### src/rtl/srm_pkg.sv
// srm_pkg: encodings shared by the Simple RISC Machine decoder, controller and
// datapath.
//   state_t      controller state encoding (also exported for debug)
//   NSEL_*       one-hot register select driven into the decoder
//   VSEL_*       register-file writeback source select
//   OPC_*/OP_*   instruction opcode [15:13] and op [12:11] fields
package srm_pkg;

   typedef enum logic [2:0] {
      S_WAIT      = 3'd0,
      S_DECODE    = 3'd1,
      S_WRITE_IMM = 3'd2,
      S_GET_A     = 3'd3,
      S_GET_B     = 3'd4,
      S_COMPUTE   = 3'd5,
      S_COMPARE   = 3'd6,
      S_WRITE_REG = 3'd7
   } state_t;

   // One-hot register select, as decoded by the instruction decoder.
   localparam logic [2:0] NSEL_NONE = 3'b000;
   localparam logic [2:0] NSEL_RN   = 3'b100;
   localparam logic [2:0] NSEL_RD   = 3'b010;
   localparam logic [2:0] NSEL_RM   = 3'b001;

   localparam logic [1:0] VSEL_C     = 2'b00;
   localparam logic [1:0] VSEL_PC    = 2'b01;
   localparam logic [1:0] VSEL_IMM   = 2'b10;
   localparam logic [1:0] VSEL_MDATA = 2'b11;

   localparam logic [2:0] OPC_MOV = 3'b110;
   localparam logic [2:0] OPC_ALU = 3'b101;

   // op field meaning depends on the opcode class.
   localparam logic [1:0] OP_MOV_REG = 2'b00;
   localparam logic [1:0] OP_MOV_IMM = 2'b10;
   localparam logic [1:0] OP_ADD     = 2'b00;
   localparam logic [1:0] OP_CMP     = 2'b01;
   localparam logic [1:0] OP_AND     = 2'b10;
   localparam logic [1:0] OP_MVN     = 2'b11;

   // Joins the two decoder fields into the 5-bit instruction class.
   function automatic logic [4:0] instr_class(input logic [2:0] opc, input logic [1:0] o);
      return {opc, o};
   endfunction

endpackage

### src/rtl/fsm_controller.sv
// fsm_controller: multi-cycle control FSM for the Simple RISC Machine
// datapath. Sequences one instruction at a time from the latched
// {opcode, op} and drives the decoder register select plus datapath controls.
// Ports:
//   clk, reset_n          clock, asynchronous active-low reset
//   s                     start request (only looked at in WAIT)
//   opcode[2:0], op[1:0]  instruction fields from the decoder
//   w                     idle / ready for the next instruction
//   nsel[2:0]             one-hot register select back to the decoder
//   vsel[1:0]             writeback source select
//   write                 register-file write enable
//   loada/loadb/loadc/loads  datapath register loads
//   asel, bsel            ALU operand muxes (1 = zero / sximm5)
//   illegal               sticky unsupported-instruction flag
//   state_dbg             current FSM state
//
// Handshake: w is the ready signal and s the request. An instruction is
// accepted on any rising edge where w=1 and s=1; s is ignored at every other
// edge, and holding s high starts the next instruction on the first WAIT
// cycle.
module fsm_controller
   import srm_pkg::*;
(
   input  logic       clk,
   input  logic       reset_n,
   input  logic       s,
   input  logic [2:0] opcode,
   input  logic [1:0] op,
   output logic       w,
   output logic [2:0] nsel,
   output logic [1:0] vsel,
   output logic       write,
   output logic       loada,
   output logic       loadb,
   output logic       loadc,
   output logic       loads,
   output logic       asel,
   output logic       bsel,
   output logic       illegal,
   output state_t     state_dbg
);

   state_t     state;
   state_t     next_state;
   logic [4:0] instr;
   logic       decode_bad;

   assign state_dbg = state;

   always_ff @(posedge clk or negedge reset_n) begin
      if (!reset_n) begin
         state   <= S_WAIT;
         instr   <= 5'd0;
         illegal <= 1'b0;
      end else begin
         state <= next_state;
         if (state == S_WAIT && s) begin
            // Capture the instruction once; the decoder may move on meanwhile.
            instr   <= instr_class(opcode, op);
            illegal <= 1'b0;
         end else if (decode_bad) begin
            illegal <= 1'b1;
         end
      end
   end

   always_comb begin
      next_state = state;
      decode_bad = 1'b0;
      w          = 1'b0;
      nsel       = NSEL_NONE;
      vsel       = VSEL_C;
      write      = 1'b0;
      loada      = 1'b0;
      loadb      = 1'b0;
      loadc      = 1'b0;
      loads      = 1'b0;
      asel       = 1'b0;
      bsel       = 1'b0;
      case (state)
         S_WAIT: begin
            w = 1'b1;
            if (s) next_state = S_DECODE;
         end
         S_DECODE: begin
            case (instr)
               {OPC_MOV, OP_MOV_IMM}: next_state = S_WRITE_IMM;
               {OPC_MOV, OP_MOV_REG}: next_state = S_GET_B;
               {OPC_ALU, OP_MVN}:     next_state = S_GET_B;
               {OPC_ALU, OP_ADD}:     next_state = S_GET_A;
               {OPC_ALU, OP_AND}:     next_state = S_GET_A;
               {OPC_ALU, OP_CMP}:     next_state = S_GET_A;
               default: begin
                  next_state = S_WAIT;
                  decode_bad = 1'b1;
               end
            endcase
         end
         S_WRITE_IMM: begin
            nsel       = NSEL_RN;
            vsel       = VSEL_IMM;
            write      = 1'b1;
            next_state = S_WAIT;
         end
         S_GET_A: begin
            nsel       = NSEL_RN;
            loada      = 1'b1;
            next_state = S_GET_B;
         end
         S_GET_B: begin
            nsel  = NSEL_RM;
            loadb = 1'b1;
            // CMP is the only instruction that reads B and stores flags.
            next_state = (instr == {OPC_ALU, OP_CMP}) ? S_COMPARE : S_COMPUTE;
         end
         S_COMPUTE: begin
            loadc      = 1'b1;
            // MOV Rd,Rm runs Rm through the ALU as 0 + Rm.
            asel       = (instr == {OPC_MOV, OP_MOV_REG});
            next_state = S_WRITE_REG;
         end
         S_COMPARE: begin
            loads      = 1'b1;
            next_state = S_WAIT;
         end
         S_WRITE_REG: begin
            nsel       = NSEL_RD;
            vsel       = VSEL_C;
            write      = 1'b1;
            next_state = S_WAIT;
         end
         default: next_state = S_WAIT;
      endcase
   end

endmodule

### config.mk
export PLATFORM = asap7
export DESIGN_NAME = fsm_controller
export DESIGN_NICKNAME = d
export VERILOG_FILES = /design/src/rtl/srm_pkg.sv /design/src/rtl/fsm_controller.sv
export SDC_FILE = /design/constraint.sdc
export NUM_CORES = 1
export LEC_CHECK = 0
export BUFFER_PORTS_ARGS = -buffer_cell BUFx4_ASAP7_75t_R
export CAP_MARGIN = 15
export CELL_PAD_IN_SITES_DETAIL_PLACEMENT = 1
export CELL_PAD_IN_SITES_GLOBAL_PLACEMENT = 1
export CORE_UTILIZATION = 34
export CORNER = BC
export CTS_CLUSTER_SIZE = 25
export DETAILED_ROUTE_END_ITERATION = 16
export PLACE_DENSITY = 0.73
export REMOVE_ABC_BUFFERS = 1
export SETUP_SLACK_MARGIN = 20.0
export SYNTH_ARGS = -nofsm -noshare
export SYNTH_HDL_FRONTEND = slang
export SYNTH_SLANG_ARGS = --single-unit
### constraint.sdc
# times in ps, capacitances in fF
create_clock -name clk -period 145 [get_ports clk]
set_clock_uncertainty 10 [all_clocks]
set_input_delay 0 -clock clk [delete_from_list [all_inputs] [get_ports clk]]
set_output_delay 0 -clock clk [all_outputs]
set_load 3 [all_outputs]
### asap7_excerpts/config.mk
# Excerpt of asap7/config.mk
# The design's config.mk overrides what is set with ?=.
export DONT_USE_CELLS          = *x1p*_ASAP7* *xp*_ASAP7*
export DONT_USE_CELLS          += SDF* ICG*
export PLACE_DENSITY ?= 0.60
export MIN_ROUTING_LAYER       ?= M2
export MIN_CLK_ROUTING_LAYER   ?= M4
export MAX_ROUTING_LAYER       ?= M7
### asap7_excerpts/tech.lef
# Excerpt of asap7/lef/asap7_tech_1x_201209.lef
LAYER M2
  TYPE ROUTING ;
  DIRECTION HORIZONTAL ;
  WIDTH 0.018 ;
  PITCH 0.045 0.036 ;
END M2
LAYER M3
  TYPE ROUTING ;
  DIRECTION VERTICAL ;
  PITCH 0.036 ;
  WIDTH 0.018 ;
END M3
LAYER M4
  TYPE ROUTING ;
  DIRECTION HORIZONTAL ;
  PITCH 0.048 ;
  WIDTH 0.024 ;
END M4
LAYER M5
  TYPE ROUTING ;
  DIRECTION VERTICAL ;
  PITCH 0.048 ;
  WIDTH 0.024 ;
END M5
LAYER M6
  TYPE ROUTING ;
  DIRECTION HORIZONTAL ;
  PITCH 0.064 ;
  WIDTH 0.032 ;
END M6
LAYER M7
  TYPE ROUTING ;
  DIRECTION VERTICAL ;
  PITCH 0.064 ;
  WIDTH 0.032 ;
  TYPE ROUTING ;
  DIRECTION VERTICAL ;
END M7
# Excerpt of asap7/lef/asap7sc7p5t_28_R_1x_220121a.lef
SITE asap7sc7p5t
  CLASS CORE ;
  SIZE 0.054 BY 0.270 ;
END asap7sc7p5t
### asap7_excerpts/setRC.tcl
# Excerpt of asap7/setRC.tcl
# Resistance in kohm and capacitance in fF, per um of wire. Final timing uses extracted values instead.
set_layer_rc -layer M2 -resistance 4.62311E-02 -capacitance 1.84542E-01
set_layer_rc -layer M3 -resistance 3.63251E-02 -capacitance 1.53955E-01
set_layer_rc -layer M4 -resistance 2.03083E-02 -capacitance 1.89434E-01
set_layer_rc -layer M5 -resistance 1.93005E-02 -capacitance 1.71593E-01
set_layer_rc -layer M6 -resistance 1.18619E-02 -capacitance 1.76146E-01
set_layer_rc -layer M7 -resistance 1.25311E-02 -capacitance 1.47030E-01
set_wire_rc -signal -resistance 3.23151E-02 -capacitance 1.73323E-01
set_wire_rc -clock -resistance 5.13971E-02 -capacitance 1.44549E-01
### asap7_excerpts/cells.lib
/* Excerpt of the cell library that the flow read, with its values unchanged. It holds, for a
   selection of cell families, the type with the most instances after synthesis (run 1). Some cells
   of the worst setup path after synthesis (run 1) are included. Some of that path's arcs have their
   delay table, in full. Of an arc's conditions, only those that set its delay on the path are kept.
   Further tables are examples, with their first few index points only. Units and nominal
   conditions, the same in each file, are given once. Other cells, attributes and tables are
   omitted. */
/* asap7/lib/NLDM/asap7sc7p5t_INVBUF_RVT_FF_nldm_220122.lib.gz */
library (asap7sc7p5t_INVBUF_RVT_FF_nldm_211120) {
  delay_model : table_lookup;
  capacitive_load_unit (1,ff);
  leakage_power_unit : "1pW";
  time_unit : "1ps";
  voltage_unit : "1V";
  nom_temperature : 0;
  nom_voltage : 0.77;
  operating_conditions (PVT_0P77V_0C) {
    process : 1;
    temperature : 0;
    voltage : 0.77;
  }
  cell (INVx1_ASAP7_75t_R) {
    area : 0.04374;
    leakage_power () {
      value : 32.6162;
    }
    pin (Y) {
      direction : output;
      function : "!A";
      max_capacitance : 46.08;
    }
    pin (A) {
      direction : input;
      capacitance : 0.683716;
      rise_capacitance : 0.683678;
      fall_capacitance : 0.683716;
    }
  }
}
/* asap7/lib/NLDM/asap7sc7p5t_OA_RVT_FF_nldm_211120.lib.gz */
library (asap7sc7p5t_OA_RVT_FF_nldm_211120) {
  lu_table_template (delay_template_7x7_x1) {
    variable_1 : input_net_transition;
    variable_2 : total_output_net_capacitance;
  }
  cell (OA211x2_ASAP7_75t_R) {
    area : 0.11664;
    pin (Y) {
      direction : output;
      function : "(A1 * B * C) + (A2 * B * C)";
      max_capacitance : 92.16;
      timing () {
        related_pin : "C";
        timing_sense : positive_unate;
        timing_type : combinational;
        when : "(A1 * A2 * B)";
        cell_fall (delay_template_7x7_x1) {
          index_1 ("5, 10, 20, 40, 80, 160, 320");
          index_2 ("1.44, 2.88, 5.76, 11.52, 23.04, 46.08, 92.16");
          values ( \
            "27.1437, 30.0481, 34.6625, 42.3958, 56.3538, 83.3534, 137.074", \
            "28.6706, 31.5883, 36.2155, 43.9349, 57.895, 84.929, 138.605", \
            "31.9513, 34.8739, 39.486, 47.2416, 61.2327, 88.2592, 141.959", \
            "39.046, 41.9706, 46.5695, 54.2892, 68.2576, 95.2904, 148.977", \
            "51.105, 54.2167, 59.0118, 66.8086, 80.8461, 107.709, 161.442", \
            "68.6112, 72.0345, 77.2663, 85.5249, 99.8177, 126.838, 180.398", \
            "94.7547, 98.6063, 104.514, 113.382, 128.08, 155.176, 208.584" \
          );
        }
      }
    }
    pin (A1) {
      direction : input;
      capacitance : 0.541166;
      rise_capacitance : 0.536639;
      fall_capacitance : 0.541166;
    }
    pin (A2) {
      direction : input;
      capacitance : 0.570419;
      rise_capacitance : 0.570067;
      fall_capacitance : 0.570419;
    }
    pin (B) {
      direction : input;
      capacitance : 0.437017;
      rise_capacitance : 0.437017;
      fall_capacitance : 0.430291;
    }
    pin (C) {
      direction : input;
      capacitance : 0.447261;
      rise_capacitance : 0.447261;
      fall_capacitance : 0.439142;
    }
  }
}
/* asap7/lib/NLDM/asap7sc7p5t_SIMPLE_RVT_FF_nldm_211120.lib.gz */
library (asap7sc7p5t_SIMPLE_RVT_FF_nldm_250407) {
  lu_table_template (delay_template_7x7) {
    variable_1 : input_net_transition;
    variable_2 : total_output_net_capacitance;
  }
  cell (AND3x1_ASAP7_75t_R) {
    area : 0.08748;
    cell_leakage_power : 64.4823;
    leakage_power () {
      value : 64.4823;
    }
    pin (Y) {
      direction : output;
      function : "(A * B * C)";
      max_capacitance : 46.08;
    }
    pin (A) {
      direction : input;
      capacitance : 0.653322;
      rise_capacitance : 0.652422;
      fall_capacitance : 0.653322;
    }
    pin (B) {
      direction : input;
      capacitance : 0.612447;
      rise_capacitance : 0.612447;
      fall_capacitance : 0.601276;
    }
    pin (C) {
      direction : input;
      capacitance : 0.645417;
      rise_capacitance : 0.645417;
      fall_capacitance : 0.633478;
    }
  }
  cell (OR3x1_ASAP7_75t_R) {
    area : 0.08748;
    pin (Y) {
      direction : output;
      function : "(A) + (B) + (C)";
      max_capacitance : 46.08;
      timing () {
        related_pin : "A";
        timing_sense : positive_unate;
        timing_type : combinational;
        cell_fall (delay_template_7x7) {
          index_1 ("5, 10, 20, 40, 80, 160, 320");
          index_2 ("0.72, 1.44, 2.88, 5.76, 11.52, 23.04, 46.08");
          values ( \
            "17.9991, 20.5635, 24.8166, 32.2026, 45.8747, 72.5993, 125.823", \
            "19.2306, 21.7854, 26.045, 33.4353, 47.1098, 73.841, 127.065", \
            "22.079, 24.6317, 28.8915, 36.2849, 49.9621, 76.7037, 129.928", \
            "26.5332, 29.1725, 33.542, 41.0852, 54.8386, 81.5859, 134.822", \
            "33.1559, 35.8486, 40.2492, 47.8224, 61.7935, 88.764, 142.04", \
            "43.2044, 46.103, 50.6897, 58.3465, 72.2511, 99.2284, 152.798", \
            "59.3552, 62.4705, 67.4788, 75.4555, 89.3861, 116.242, 169.615" \
          );
        }
      }
    }
    pin (A) {
      direction : input;
      capacitance : 0.653695;
      rise_capacitance : 0.653695;
      fall_capacitance : 0.652467;
    }
    pin (B) {
      direction : input;
      capacitance : 0.613187;
      rise_capacitance : 0.60146;
      fall_capacitance : 0.613187;
    }
    pin (C) {
      direction : input;
      capacitance : 0.646268;
      rise_capacitance : 0.633163;
      fall_capacitance : 0.646268;
    }
  }
}
/* asap7/lib/NLDM/asap7sc7p5t_SEQ_RVT_FF_nldm_220123.lib */
library (asap7sc7p5t_SEQ_RVT_FF_nldm_220123) {
  lu_table_template (delay_template_7x7) {
    variable_1 : input_net_transition;
    variable_2 : total_output_net_capacitance;
  }
  power_lut_template (passive_power_template_7x1) {
    variable_1 : input_transition_time;
  }
  cell (DFFASRHQNx1_ASAP7_75t_R) {
    area : 0.37908;
    leakage_power () {
      value : 190.671;
    }
    pin (QN) {
      direction : output;
      function : "IQN";
      max_capacitance : 46.08;
      timing () {
        related_pin : "CLK";
        timing_sense : non_unate;
        timing_type : rising_edge;
        cell_rise (delay_template_7x7) {
          index_1 ("5, 10, 20, 40, 80, 160, 320");
          index_2 ("0.72, 1.44, 2.88, 5.76, 11.52, 23.04, 46.08");
          values ( \
            "36.9439, 40.4758, 46.3054, 55.9834, 72.4464, 103.23, 163.707", \
            "38.459, 42.001, 47.8334, 57.5094, 74.0094, 104.727, 165.441", \
            "41.1668, 44.7092, 50.5411, 60.2201, 76.7139, 107.432, 168.159", \
            "45.1073, 48.6359, 54.4694, 64.1477, 80.6348, 111.372, 172.001", \
            "50.24, 53.786, 59.6159, 69.2883, 85.7843, 116.456, 177.253", \
            "56.9003, 60.432, 66.263, 75.9417, 92.3965, 123.158, 183.723", \
            "64.9872, 68.507, 74.3301, 83.9773, 100.474, 131.281, 191.669" \
          );
        }
      }
    }
    pin (CLK) {
      direction : input;
      capacitance : 0.503152;
      rise_capacitance : 0.503152;
      fall_capacitance : 0.502958;
      internal_power () {
        when : "(!D * !RESETN * !SETN * !QN)";
        rise_power (passive_power_template_7x1) {
          index_1 ("5, 10, 20");
          values ( \
            "0.3345, 0.32966, 0.324972" \
          );
        }
      }
    }
    pin (D) {
      direction : input;
      capacitance : 0.623429;
      rise_capacitance : 0.623429;
      fall_capacitance : 0.620511;
    }
    pin (RESETN) {
      direction : input;
      capacitance : 0.802909;
      rise_capacitance : 0.802909;
      fall_capacitance : 0.800303;
    }
    pin (SETN) {
      direction : input;
      capacitance : 1.16446;
      rise_capacitance : 1.16211;
      fall_capacitance : 1.16446;
    }
    ff (IQN,IQNN) {
      clear : "!SETN";
      clocked_on : "CLK";
      next_state : "!D";
      preset : "!RESETN";
    }
  }
}
# ---- Word level (Yosys, flattened, before mapping)
# Index checks and enable logic that the tools add are counted.
dict set report word_totals {
  ff_bits 9
  latchBits 0
  ram_bits 0
  rom_bits 0
  input_bits 8
  output_inout_bits 17
  wordCells 43
  mem_count 0
}
dict set report classes {
  add_sub_neg 0
  mul 0
  div 0
  n_lt_le_gt_ge 0
  n_eq_ne 14
  shifts 0
  mux 17
  bitwise 0
  n_reduce_logical 9
}
# cell count
set op_table {}
lappend op_table {{equality test 5 bit, second input constant} 6}
lappend op_table {{one-hot mux 3 bit (3 select lines)} 2}
lappend op_table {{one-hot mux 3 bit (6 select lines)} 1}
lappend op_table {{equality test 3 bit, second input constant} 4}
lappend op_table {{two-way mux 1 bit} 11}
lappend op_table {{equality test 3 x 2 -> 1 bit, second input constant} 2}
lappend op_table {{OR reduction 2 bit} 3}
lappend op_table {{OR reduction 3 bit} 2}
lappend op_table {{OR reduction 6 bit} 1}
lappend op_table {{two-way mux 2 bit} 2}
lappend op_table {{equality test 3 x 1 -> 1 bit, second input constant} 1}
lappend op_table {{zero test 3 bit} 1}
lappend op_table {{two-way mux 3 bit} 1}
lappend op_table {{inequality test 2 bit, second input constant} 1}
lappend op_table {{nonzero test 2 bit} 1}
lappend op_table {{logical AND 1 bit} 1}

# ---- Longest topological paths before layout
# Gate-level depths: netlist (run 1).
dict set report logic_depth {
  word_depth 6
  depth_mapped 6
  depth_no_buf 4
}

# ---- Worst setup path after synthesis (run 1)
# No wires, ideal clock.
dict set report synth_timing {
  path_kind {register -> register}
  start {reg instr[3]}
  end {reg state[0] (netlist: state_dbg[0])}
  setup_ps 5.9
  arrival_ps 145.9
  t_required_ps 129.1
  slack_ps -16.9
  stages_incl_launch_ff 5
  path_buffers 0
  synth_period_minus_slack_ps 161.9
  cell_sequence {DFFASRHQNx1 INVx3 OR3x1 OR5x1 OA211x2}
}
dict set report synth_via {
  elab_chain_len 4
  elab_cells_between_ends 11
  classes_between {eq/ne (6); mux (3); reduce/logical (2)}
}
# item line
set synth_rtl {}
lappend synth_rtl {{start, declared} fsm_controller.sv:45} ;# logic [4:0] instr;
lappend synth_rtl {{start signal, assigned} fsm_controller.sv:59} ;# instr <= instr_class(opcode, op);
lappend synth_rtl {{equality test 5 bit (on tied branches)} {fsm_controller.sv:86, fsm_controller.sv:114}}
lappend synth_rtl {{OR reduction 3 bit (no source line) / OR reduction 2 bit (equally long branches)} --}
lappend synth_rtl {{one-hot mux 3 bit (3 select lines)} fsm_controller.sv:86} ;# case (instr)
lappend synth_rtl {{one-hot mux 3 bit (6 select lines) (*)} fsm_controller.sv:80} ;# case (state)
lappend synth_rtl {{end signal, assigned} fsm_controller.sv:56} ;# state <= next_state;
lappend synth_rtl {{end, declared} fsm_controller.sv:43} ;# state_t state;
# Every way passes the cells marked *; elsewhere a longest branch is shown, timed or not.
# A chain may end at the register's enable or synchronous reset.

# ---- Worst setup path after layout (run 1)
dict set report layout_timing {
  start {reg instr[3]}
  end {out asel}
}
dict set report layout_via {
  elab_chain_len 2
}
# item line
set layout_rtl {}
lappend layout_rtl {{equality test 5 bit} fsm_controller.sv:119} ;# asel = (instr == {OPC_MOV, OP_MOV_REG});
lappend layout_rtl {{two-way mux 1 bit} fsm_controller.sv:80}
lappend layout_rtl {{end, declared} fsm_controller.sv:37} ;# output logic asel,
# No other way between the ends.

# ---- Cells and area after synthesis (run 1), for the excerpt's cell types
# cell count total_area_um2
set synth_cells_by_type {}
lappend synth_cells_by_type {DFFASRHQNx1 9 3.412}
lappend synth_cells_by_type {INVx1 9 0.394}
lappend synth_cells_by_type {AND3x1 7 0.612}
lappend synth_cells_by_type {OA211x2 2 0.233}
lappend synth_cells_by_type {OR3x1 2 0.175}
lappend synth_cells_by_type {{other types (22)} 45 4.666}
lappend synth_cells_by_type {{all cells} 74 9.492}

# ---- Worst setup path after synthesis (run 1), arc by arc
# No wires, ideal clock.
dict set report synth_path_start {
  path_kind {register -> register}
  launch_clock_arrival_ps 0.0
}
# cell arc edges input_transition_ps fanout output_load_fF arc_delay_ps
set synth_arcs {}
lappend synth_arcs {DFFASRHQNx1 CLK->QN rise->rise 0.0 5 4.88 51.5}
lappend synth_arcs {INVx3 A->Y rise->fall 38.8 3 1.97 8.5}
lappend synth_arcs {OR3x1 A->Y fall->fall 10.9 4 2.96 26.5}
lappend synth_arcs {OR5x1 E->Y fall->fall 19.6 1 0.44 32.5}
lappend synth_arcs {OA211x2 C->Y fall->fall 9.9 1 0.62 27.0}
dict set report synth_path_end {
  arrival_ps 145.9
  t_required_ps 129.1
  slack_ps -16.9
}

==> results of run 1 <==
flip-flops by register name (all words and copies together), names as in the netlist:
register	count
instr	5
state_dbg	3
illegal	1
power breakdown:
| part | internal [mW] | switching (mW) |
|---|---|---|
| sequential | 0.159 | 0.0460 |
| combinational | 0.655 | 0.442 |
| clock | 0.0366 | 0.0387 |
path summary, 6_finish.rpt:
| kind | slack (ps) | endpoint | startpoint | cells after the start |
|---|---|---|---|---|
| min in group asynchronous | 9 | instr[0] | reset_n | 5 |
| min | 3 | instr[3] | opcode[1] | 4 |
| min reg2reg | 31 | illegal | illegal | 1 |
| max in group asynchronous | 105 | instr[4] | reset_n | 5 |
| max reg2reg | -22 | state_dbg[1] | instr[4] | 5 |
| max | -30 | asel | instr[3] | 5 |
cells in the final DEF (no fill, tap or decap):
master / n
AND2x2: 1
AND4x2: 2
BUFx6f: 25
AOI21x1: 1
BUFx4f: 6
INVx1: 5
AND3x1: 6
OR4x2: 1
AND2x4: 4
TIELOx1: 2
BUFx3: 25
OR4x1: 1
AO21x2: 4
OA211x2: 2
OR3x1: 2
TIEHIx1: 9
NOR2x1: 5
DFFASRHQNx1: 9
AOI211x1: 1
INVx4: 2
NOR2x2: 2
INVx2: 1
AO21x1: 1
INVx6: 1
AND3x4: 2
BUFx2: 20
OAI21x1: 1
OA21x2: 5
INVx3: 1
NAND2x2: 2
BUFx4: 8
OR5x1: 2
metrics by stage:
stage / setup TNS (ps) / hold slack (ps) / cell area, um2
final: -360 / 3.09 / 19.6
after global routing: -415 / 3.04 / 19.6
after CTS: -206 / 1.14 / 18.8
after detailed placement: -21.2 / -2.51 / 13.7
after global placement: -17.9 / -2.50 / 13.7
after floorplan: -218 / -26.9 / 8.88
final cells by class:
type / instances / area [um2] / share of cell area
sequential: 9 / 3.41 / 0.174
tap: 38 / 1.11 / 0.0566
timing repair buffer: 80 / 8.51 / 0.435
inverter: 10 / 0.642 / 0.0328
multi-input combinational: 45 / 5.13 / 0.262
clock buffer: 4 / 0.292 / 0.0149
tie: 11 / 0.481 / 0.0246
critical path: stages, from the launching register on:
cell and delay (ps):
DFFASRHQNx1 51, INVx3 10, BUFx6f 13, AND4x2 26, AND3x1 21, BUFx4f 15
kinds of logic (layout without fill, tap and decap cells):
| logic type | Yosys count | count (layout) | share of synthesized area |
|---|---|---|---|
| DFF | 9 | 9 | 0.359 |
| and+or+nand+nor | 29 | 30 | 0.303 |
| other | 2 | 11 | 0.00922 |
| AOI/OAI and AO/OA | 15 | 15 | 0.174 |
| buffers and inverters | 19 | 94 | 0.155 |
timing repair:
item,in CTS,in global routing
setup endpoints to repair,23,23
setup buffers,21,6
gates resized for setup,59,8
hold endpoints to repair,15,0
cloned,1,0
pin swaps,15,10
hold buffers,16,0
metal layers:
metal	vias up	wire length (um)	track usage	part of all wire
M7	-	0	0	0
M6	0	0	0	0
M5	0	5	0.0183	0.012
M4	13	31	0.0227	0.076
M3	72	232	0.230	0.57
M2	601	138	0.151	0.34
M1	402	-	-	-
==> impl_metrics.env, run 1 <==
export IMPL_status="finished with violations"
export IMPL_violations="negative setup slack"
export IMPL_dp_slack_ps=-12.4
export IMPL_cts_tree="built"
export IMPL_fin_crit_ps=175
export IMPL_clock_latency_ps=30
export IMPL_root_buffer="BUFx2"
export IMPL_tightest_slew_ps=41.4
export IMPL_synth_cell_types=27
export IMPL_power_density_mw_per_mm2=70300
export IMPL_start_kind="flip-flop"
export IMPL_fin_util=0.729
export IMPL_cts_htree_levels=1
export IMPL_grt_start_max_net_pins=10
export IMPL_pin_count=25
export IMPL_yosysTopAreaCell="DFFASRHQNx1"
export IMPL_netlist_area_um2=9.49
export IMPL_chipHeight_um=7.28
export IMPL_cts_buffers_inserted=3
export IMPL_cp_max_fo=2
export IMPL_first_pass_iters=2
export IMPL_power_mw=1.38
export IMPL_grt_pass1_wl_um=557
export IMPL_timing_fmax_mhz=5710
export IMPL_p_leak_nw=14.0
export IMPL_gp_congestion=0.470
export IMPL_drcViolationCount=0
export IMPL_period_share=1.21
export IMPL_synth_area_leaders="DFFASRHQNx1, AND3x1, NOR2x1"
export IMPL_synth_seq_area_share=0.359
export IMPL_path_class="reg -> out"
export IMPL_num_fill_cells=218
export IMPL_ys_async_sr_fraction=1.00
export IMPL_antennaDiodeCount=0
export IMPL_grt_pass1_vias=1101
export IMPL_critPathArrivalTime_ps=165
export IMPL_ant_nets=0
export IMPL_grt_use_total=0.0887
export IMPL_finalSetupViolCount=21
export IMPL_layoutNonFillerInstCount=197
export IMPL_grt_overflow=0
export IMPL_portBuffers=22
export IMPL_synth_top_cell_area_share=0.359
export IMPL_drive_gt1_frac=0.717
export IMPL_die_w_um=7.28
export IMPL_clkSinkCount=9
export IMPL_wire_per_inst_um=2.07
export IMPL_synth_seq_cells=9
export IMPL_via_per_inst=5.52
export IMPL_start_util=0.353
export IMPL_vias=1088
export IMPL_core_um2=26.9
export IMPL_cap_viol_max_count=0
export IMPL_relSlewSlack=0.870
export IMPL_postSynthCellCount=74
export IMPL_irDropWorstVdd_mv=33.8
export IMPL_slew_violations=0
export IMPL_area_growth_pct=106
export IMPL_routed_wl_um=408
export IMPL_synth_commonest_cells="DFFASRHQNx1, INVx1, AND3x1, NOR2x1, OA21x2"
export IMPL_dp_cells=149
export IMPL_drtIter0Drc=10
export IMPL_hold_class="in -> reg"
export IMPL_clock_path_buffers=2
export IMPL_die_area_um2=53.0
export IMPL_cp_end_kind="output port"
export IMPL_hpwl_um=171
export IMPL_cts_clk_slew_worst_paths_ps=16
export IMPL_report_final_hold_viol_count=0
export IMPL_required_ps=135
export IMPL_rsz0062_at_grt="yes"
export IMPL_finalWorstSetupSlack_ps=-30.2
export IMPL_syn_avg_cell_area_um2=0.128
export IMPL_nets=168
export IMPL_ys_dominant_reg_cell="DFFASRHQNx1"
export IMPL_yosys_warnings=1
export IMPL_rows=19
Note: power is estimated with default switching activity, not from simulation.
==> inputs of run 2 (changes only) <==
Settings changed: SETUP_SLACK_MARGIN 20.0 to 10.0.
==> impl_metrics.env, run 2 (synthesis gave the netlist of run 1 again) <==
export IMPL_status="finished with violations"
export IMPL_violations="negative setup slack"
export IMPL_ant_nets=0
export IMPL_grt_overflow=0
export IMPL_path_buf_inv=3
export IMPL_antennaDiodeCount=0
export IMPL_hold_class="in -> reg"
export IMPL_hold_ws_ps=3.44
export IMPL_power_switching_mw=0.492
export IMPL_drt_m2_wl_um=106
export IMPL_clock_path_buffers=2
export IMPL_core_um2=26.9
export IMPL_multiInputGateArea_um2=5.13
export IMPL_path_delay_family="flip-flops"
export IMPL_timing_fmax_mhz=5880
export IMPL_drcViolationCount=0
export IMPL_required_ps=135
export IMPL_start_kind="flip-flop"
export IMPL_vias=972
export IMPL_critPathArrivalTime_ps=160
export IMPL_regArea_um2=3.41
export IMPL_grt_pass1_wl_um=531
export IMPL_finalSetupViolCount=20
export IMPL_tightest_slew_ps=38.5
export IMPL_drtIter0Drc=8
export IMPL_finalWorstSetupSlack_ps=-25.1
export IMPL_cts_clk_slew_worst_paths_ps=14
export IMPL_cp_slowest_cell="DFFASRHQNx1"
export IMPL_dp_cells=149
export IMPL_routed_wl_um=325
export IMPL_pin_count=25
export IMPL_mostFrequentLayoutCell="BUFx3"
export IMPL_die_w_um=7.28
export IMPL_chipHeight_um=7.28
export IMPL_wire_per_inst_um=1.69
export IMPL_p_leak_nw=13.5
export IMPL_cp_max_fo=2
export IMPL_first_pass_iters=2
export IMPL_fin_crit_ps=170
export IMPL_root_buffer="BUFx2"
export IMPL_start_util=0.353
export IMPL_gp_congestion=0.470
export IMPL_rsz0062_at_grt="yes"
export IMPL_grt_pass1_vias=1093
export IMPL_power_share_sequential=0.154
export IMPL_swShare=0.376
export IMPL_portBuffers=22
export IMPL_cap_viol_max_count=0
export IMPL_area_growth_pct=101
export IMPL_regMostFlops="instr"
export IMPL_slew_violations=0
export IMPL_clockPowerShare=0.055
export IMPL_die_area_um2=53.0
export IMPL_rows=19
export IMPL_report_final_hold_viol_count=0
export IMPL_power_mw=1.31
export IMPL_final_cell_mix="BUFx3, BUFx6f, BUFx2, DFFASRHQNx1, TIEHIx1"
export IMPL_relSlewSlack=0.880
export IMPL_cp_slowest_stage_delay_ps=49
export IMPL_clkSinkCount=9
export IMPL_drive_gt1_frac=0.708
export IMPL_grt_start_max_net_pins=10
export IMPL_cp_end_kind="output port"
export IMPL_period_share=1.17
export IMPL_hpwl_um=171
export IMPL_nets=163
export IMPL_power_frac_comb=0.790
export IMPL_via_per_inst=5.06
export IMPL_path_class="reg -> out"
export IMPL_clock_latency_ps=29
export IMPL_cts_tree="built"
export IMPL_largest_register_ffs=5
export IMPL_power_density_mw_per_mm2=68600
export IMPL_num_fill_cells=224
export IMPL_crit_chain="INVx3, BUFx6f, AND4x2, AND3x1, BUFx4f"
export IMPL_irDropWorstVdd_mv=25.0
export IMPL_p_int_mw=0.816
export IMPL_cts_buffers_inserted=3
export IMPL_routed_wl_m3_um=192
export IMPL_cts_htree_levels=1
export IMPL_m4_length_um=18
export IMPL_grt_use_total=0.0836
export IMPL_dp_slack_ps=-12.4
export IMPL_layoutNonFillerInstCount=192
## run 2: cell count changes in the layout (fill, tap and decap cells not counted)
cell,previous run,this run
BUFx6f,25,21
BUFx3,25,22
BUFx12f,0,1
BUFx4f,6,7
INVx3,1,2
INVx6,1,0
## run 2: path summary, 6_finish.rpt
kind / start / endpoint / slack, ps / cells after the start
worst max-delay path: instr[3] / asel / -25 / 5
worst min-delay path: opcode[1] / instr[3] / 3 / 4
worst max register to register: instr[4] / state_dbg[1] / -21 / 5
worst min register to register: illegal / illegal / 30 / 1
max in group asynchronous: reset_n / illegal / 103 / 5
min in group asynchronous: reset_n / instr[1] / 11 / 5
## run 2: cell type report
cell class	instances	share of cell area
timing repair buffer	75	0.422
multi-input combinational	45	0.269
sequential	9	0.179
tap	38	0.0581
inverter	10	0.0313
tie	11	0.0252
clock buffer	4	0.0153
## run 2: worst reg2reg max path: stages, from the launching register on
cell,delay (ps)
DFFASRHQNx1,43
BUFx3,18
BUFx6f,12
OR5x1,31
OA211x2,28
AOI211x1,11
## run 2: per-stage QoR
stage          utilization  TNS, ps  area, um2
5_1_grt              0.710     -277       19.1
3_5_place_dp         0.508    -21.2       13.7
6_report             0.710     -202       19.1
2_1_floorplan            -     -218       8.88
4_1_cts              0.695     -207       18.7
3_3_place_gp         0.508    -17.9       13.7
## run 2: power by group through the flow
stage	combinational, mW	sequential (mW)	clock (mW)
2_1_floorplan	0.331	0.256	0
3_3_place_gp	0.628	0.208	0
3_5_place_dp	0.637	0.209	0
4_1_cts	0.984	0.199	0.0744
5_1_grt	1.06	0.205	0.0760
6_report	1.03	0.202	0.0724
## run 2: timing repair
action | in CTS | in global routing
hold endpoints to repair | 15 | 0
resized for setup | 54 | 8
pin swaps | 15 | 10
hold buffers | 16 | 0
gates cloned | 1 | 0
endpoints found under the setup margin | 23 | 23
setup buffers | 20 | 4
## run 2: layer usage
layer,global-route usage,up-vias,part of all wire
M3,0.221,42,0.59
M2,0.135,523,0.33
M6,0,0,0
M4,0.0236,15,0.055
M1,-,392,-
M5,0.0166,0,0.025
M7,0,-,0
==> inputs of run 3 (changes only) <==
Settings changed: RECOVER_POWER from default to 25.
Clock period 145 ps to 140 ps, I/O delays scaled along.
==> impl_metrics.env, run 3 (synthesis gave the netlist of run 1 again) <==
export IMPL_status="finished with violations"
export IMPL_violations="negative setup slack"
export IMPL_report_final_hold_viol_count=0
export IMPL_power_share_sequential=0.149
export IMPL_cp_slowest_stage_delay_ps=44
export IMPL_grt_pass1_wl_um=513
export IMPL_path_buf_inv=3
export IMPL_relSlewSlack=0.877
export IMPL_cts_clk_slew_worst_paths_ps=15
export IMPL_power_frac_comb=0.796
export IMPL_period_share=1.23
export IMPL_cts_buffers_inserted=3
export IMPL_slew_violations=0
export IMPL_clock_latency_ps=30
export IMPL_cp_max_fo=3
export IMPL_root_buffer="BUFx2"
export IMPL_pin_count=25
export IMPL_irDropWorstVdd_mv=29.2
export IMPL_grt_overflow=0
export IMPL_drive_gt1_frac=0.714
export IMPL_drcViolationCount=0
export IMPL_fin_util=0.712
export IMPL_swShare=0.383
export IMPL_hold_class="in -> reg"
export IMPL_die_area_um2=53.0
export IMPL_finalWorstSetupSlack_ps=-32.9
export IMPL_area_growth_pct=102
export IMPL_rows=19
export IMPL_regMostFlops="instr"
export IMPL_required_ps=130
export IMPL_power_switching_mw=0.538
export IMPL_start_kind="flip-flop"
export IMPL_clockPowerShare=0.055
export IMPL_first_pass_iters=2
export IMPL_clkSinkCount=9
export IMPL_grt_use_total=0.0799
export IMPL_grt_pass1_vias=1047
export IMPL_start_util=0.353
export IMPL_power_density_mw_per_mm2=73400
export IMPL_timing_fmax_mhz=5780
export IMPL_hpwl_um=173
export IMPL_fin_crit_ps=173
export IMPL_nets=163
export IMPL_rsz0062_at_grt="yes"
export IMPL_tightest_slew_ps=39.4
export IMPL_path_delay_family="simple AND/OR/NAND/NOR gates"
export IMPL_cp_end_kind="output port"
export IMPL_finalSetupViolCount=22
export IMPL_portBuffers=22
export IMPL_chipHeight_um=7.28
export IMPL_via_per_inst=5.49
export IMPL_gp_congestion=0.470
export IMPL_vias=1055
export IMPL_path_class="reg -> out"
export IMPL_largest_register_ffs=5
export IMPL_p_leak_nw=13.5
export IMPL_clock_path_buffers=2
export IMPL_p_int_mw=0.865
export IMPL_drtIter0Drc=12
export IMPL_die_w_um=7.28
export IMPL_ff2ff_setup_slack_ps=-22
export IMPL_antennaDiodeCount=0
export IMPL_cts_htree_levels=1
export IMPL_routed_wl_um=378
export IMPL_crit_chain="BUFx3, INVx2, AND4x2, AND3x1, BUFx4f"
export IMPL_wire_per_inst_um=1.97
export IMPL_cts_tree="built"
export IMPL_cp_slowest_cell="DFFASRHQNx1"
export IMPL_core_um2=26.9
export IMPL_setup_tns_final_ps=-353
export IMPL_cap_viol_max_count=0
export IMPL_grt_start_max_net_pins=10
export IMPL_mostFrequentLayoutCell="BUFx6f"
export IMPL_ant_nets=0
export IMPL_critPathArrivalTime_ps=163
export IMPL_final_cell_mix="BUFx6f, BUFx3, BUFx2, DFFASRHQNx1, TIEHIx1"
==> run 3: worst paths after layout <==
kind / from / to / depth (start not counted)
worst max-delay path: instr[4] / asel / 5
worst min-delay path: opcode[2] / instr[4] / 4
worst max register to register: instr[0] / state_dbg[1] / 5
worst min register to register: illegal / illegal / 1
max in group asynchronous: reset_n / state_dbg[2] / 5
min in group asynchronous: reset_n / instr[1] / 5
==> run 3: layout make-up <==
type / count / area (um2)
inverter: 10 / 0.612
clock buffer: 4 / 0.292
timing repair buffer: 75 / 8.03
tie: 11 / 0.481
sequential: 9 / 3.41
fill: 231 / 7.74
multi-input combinational: 45 / 5.19
tap: 38 / 1.11
==> run 3: tightest hold or removal path: stages <==
cell and delay (ps):
BUFx2 10, BUFx4 17, BUFx2 13, AO21x2 16
==> run 3: metal layers <==
layer	vias up	part of all wire	wire [um]	GRT usage
M1	392	-	-	-
M2	571	0.34	127	0.136
M3	80	0.57	215	0.204
M4	12	0.074	28	0.0252
M5	0	0.019	7	0.0158
M6	0	0	0	0
M7	-	0	0	0
==> run 3: timing repair <==
item | 4_1_cts | 5_1_grt
hold endpoints to repair | 15 | 0
setup buffers | 18 | 6
gates cloned | 1 | 0
hold buffers | 15 | 0
pin swaps | 19 | 6
endpoints found under the setup margin | 23 | 23
gates resized for setup | 46 | 11
==> run 3: power groups by stage <==
stage | clock network [mW] | registers [mW] | logic (mW)
floorplan | 0 | 0.265 | 0.343
global placement | 0 | 0.218 | 0.655
detailed placement | 0 | 0.220 | 0.665
CTS | 0.0747 | 0.207 | 0.977
global route | 0.0800 | 0.212 | 1.14
finish | 0.0770 | 0.209 | 1.12
==> run 3: through the flow <==
step / area, um2 / setup WS [ps] / instances / hold WS [ps] / total power, mW
2_1_floorplan: 8.88 / -35.9 / 74 / -26.9 / 0.608
3_3_place_gp: 13.7 / -15.2 / 150 / -2.61 / 0.873
3_5_place_dp: 13.7 / -17.8 / 150 / -2.46 / 0.885
4_1_cts: 18.2 / -28.4 / 188 / 1.52 / 1.26
5_1_grt: 19.1 / -35.2 / 192 / 3.28 / 1.43
6_report: 19.1 / -32.9 / 192 / 3.92 / 1.40
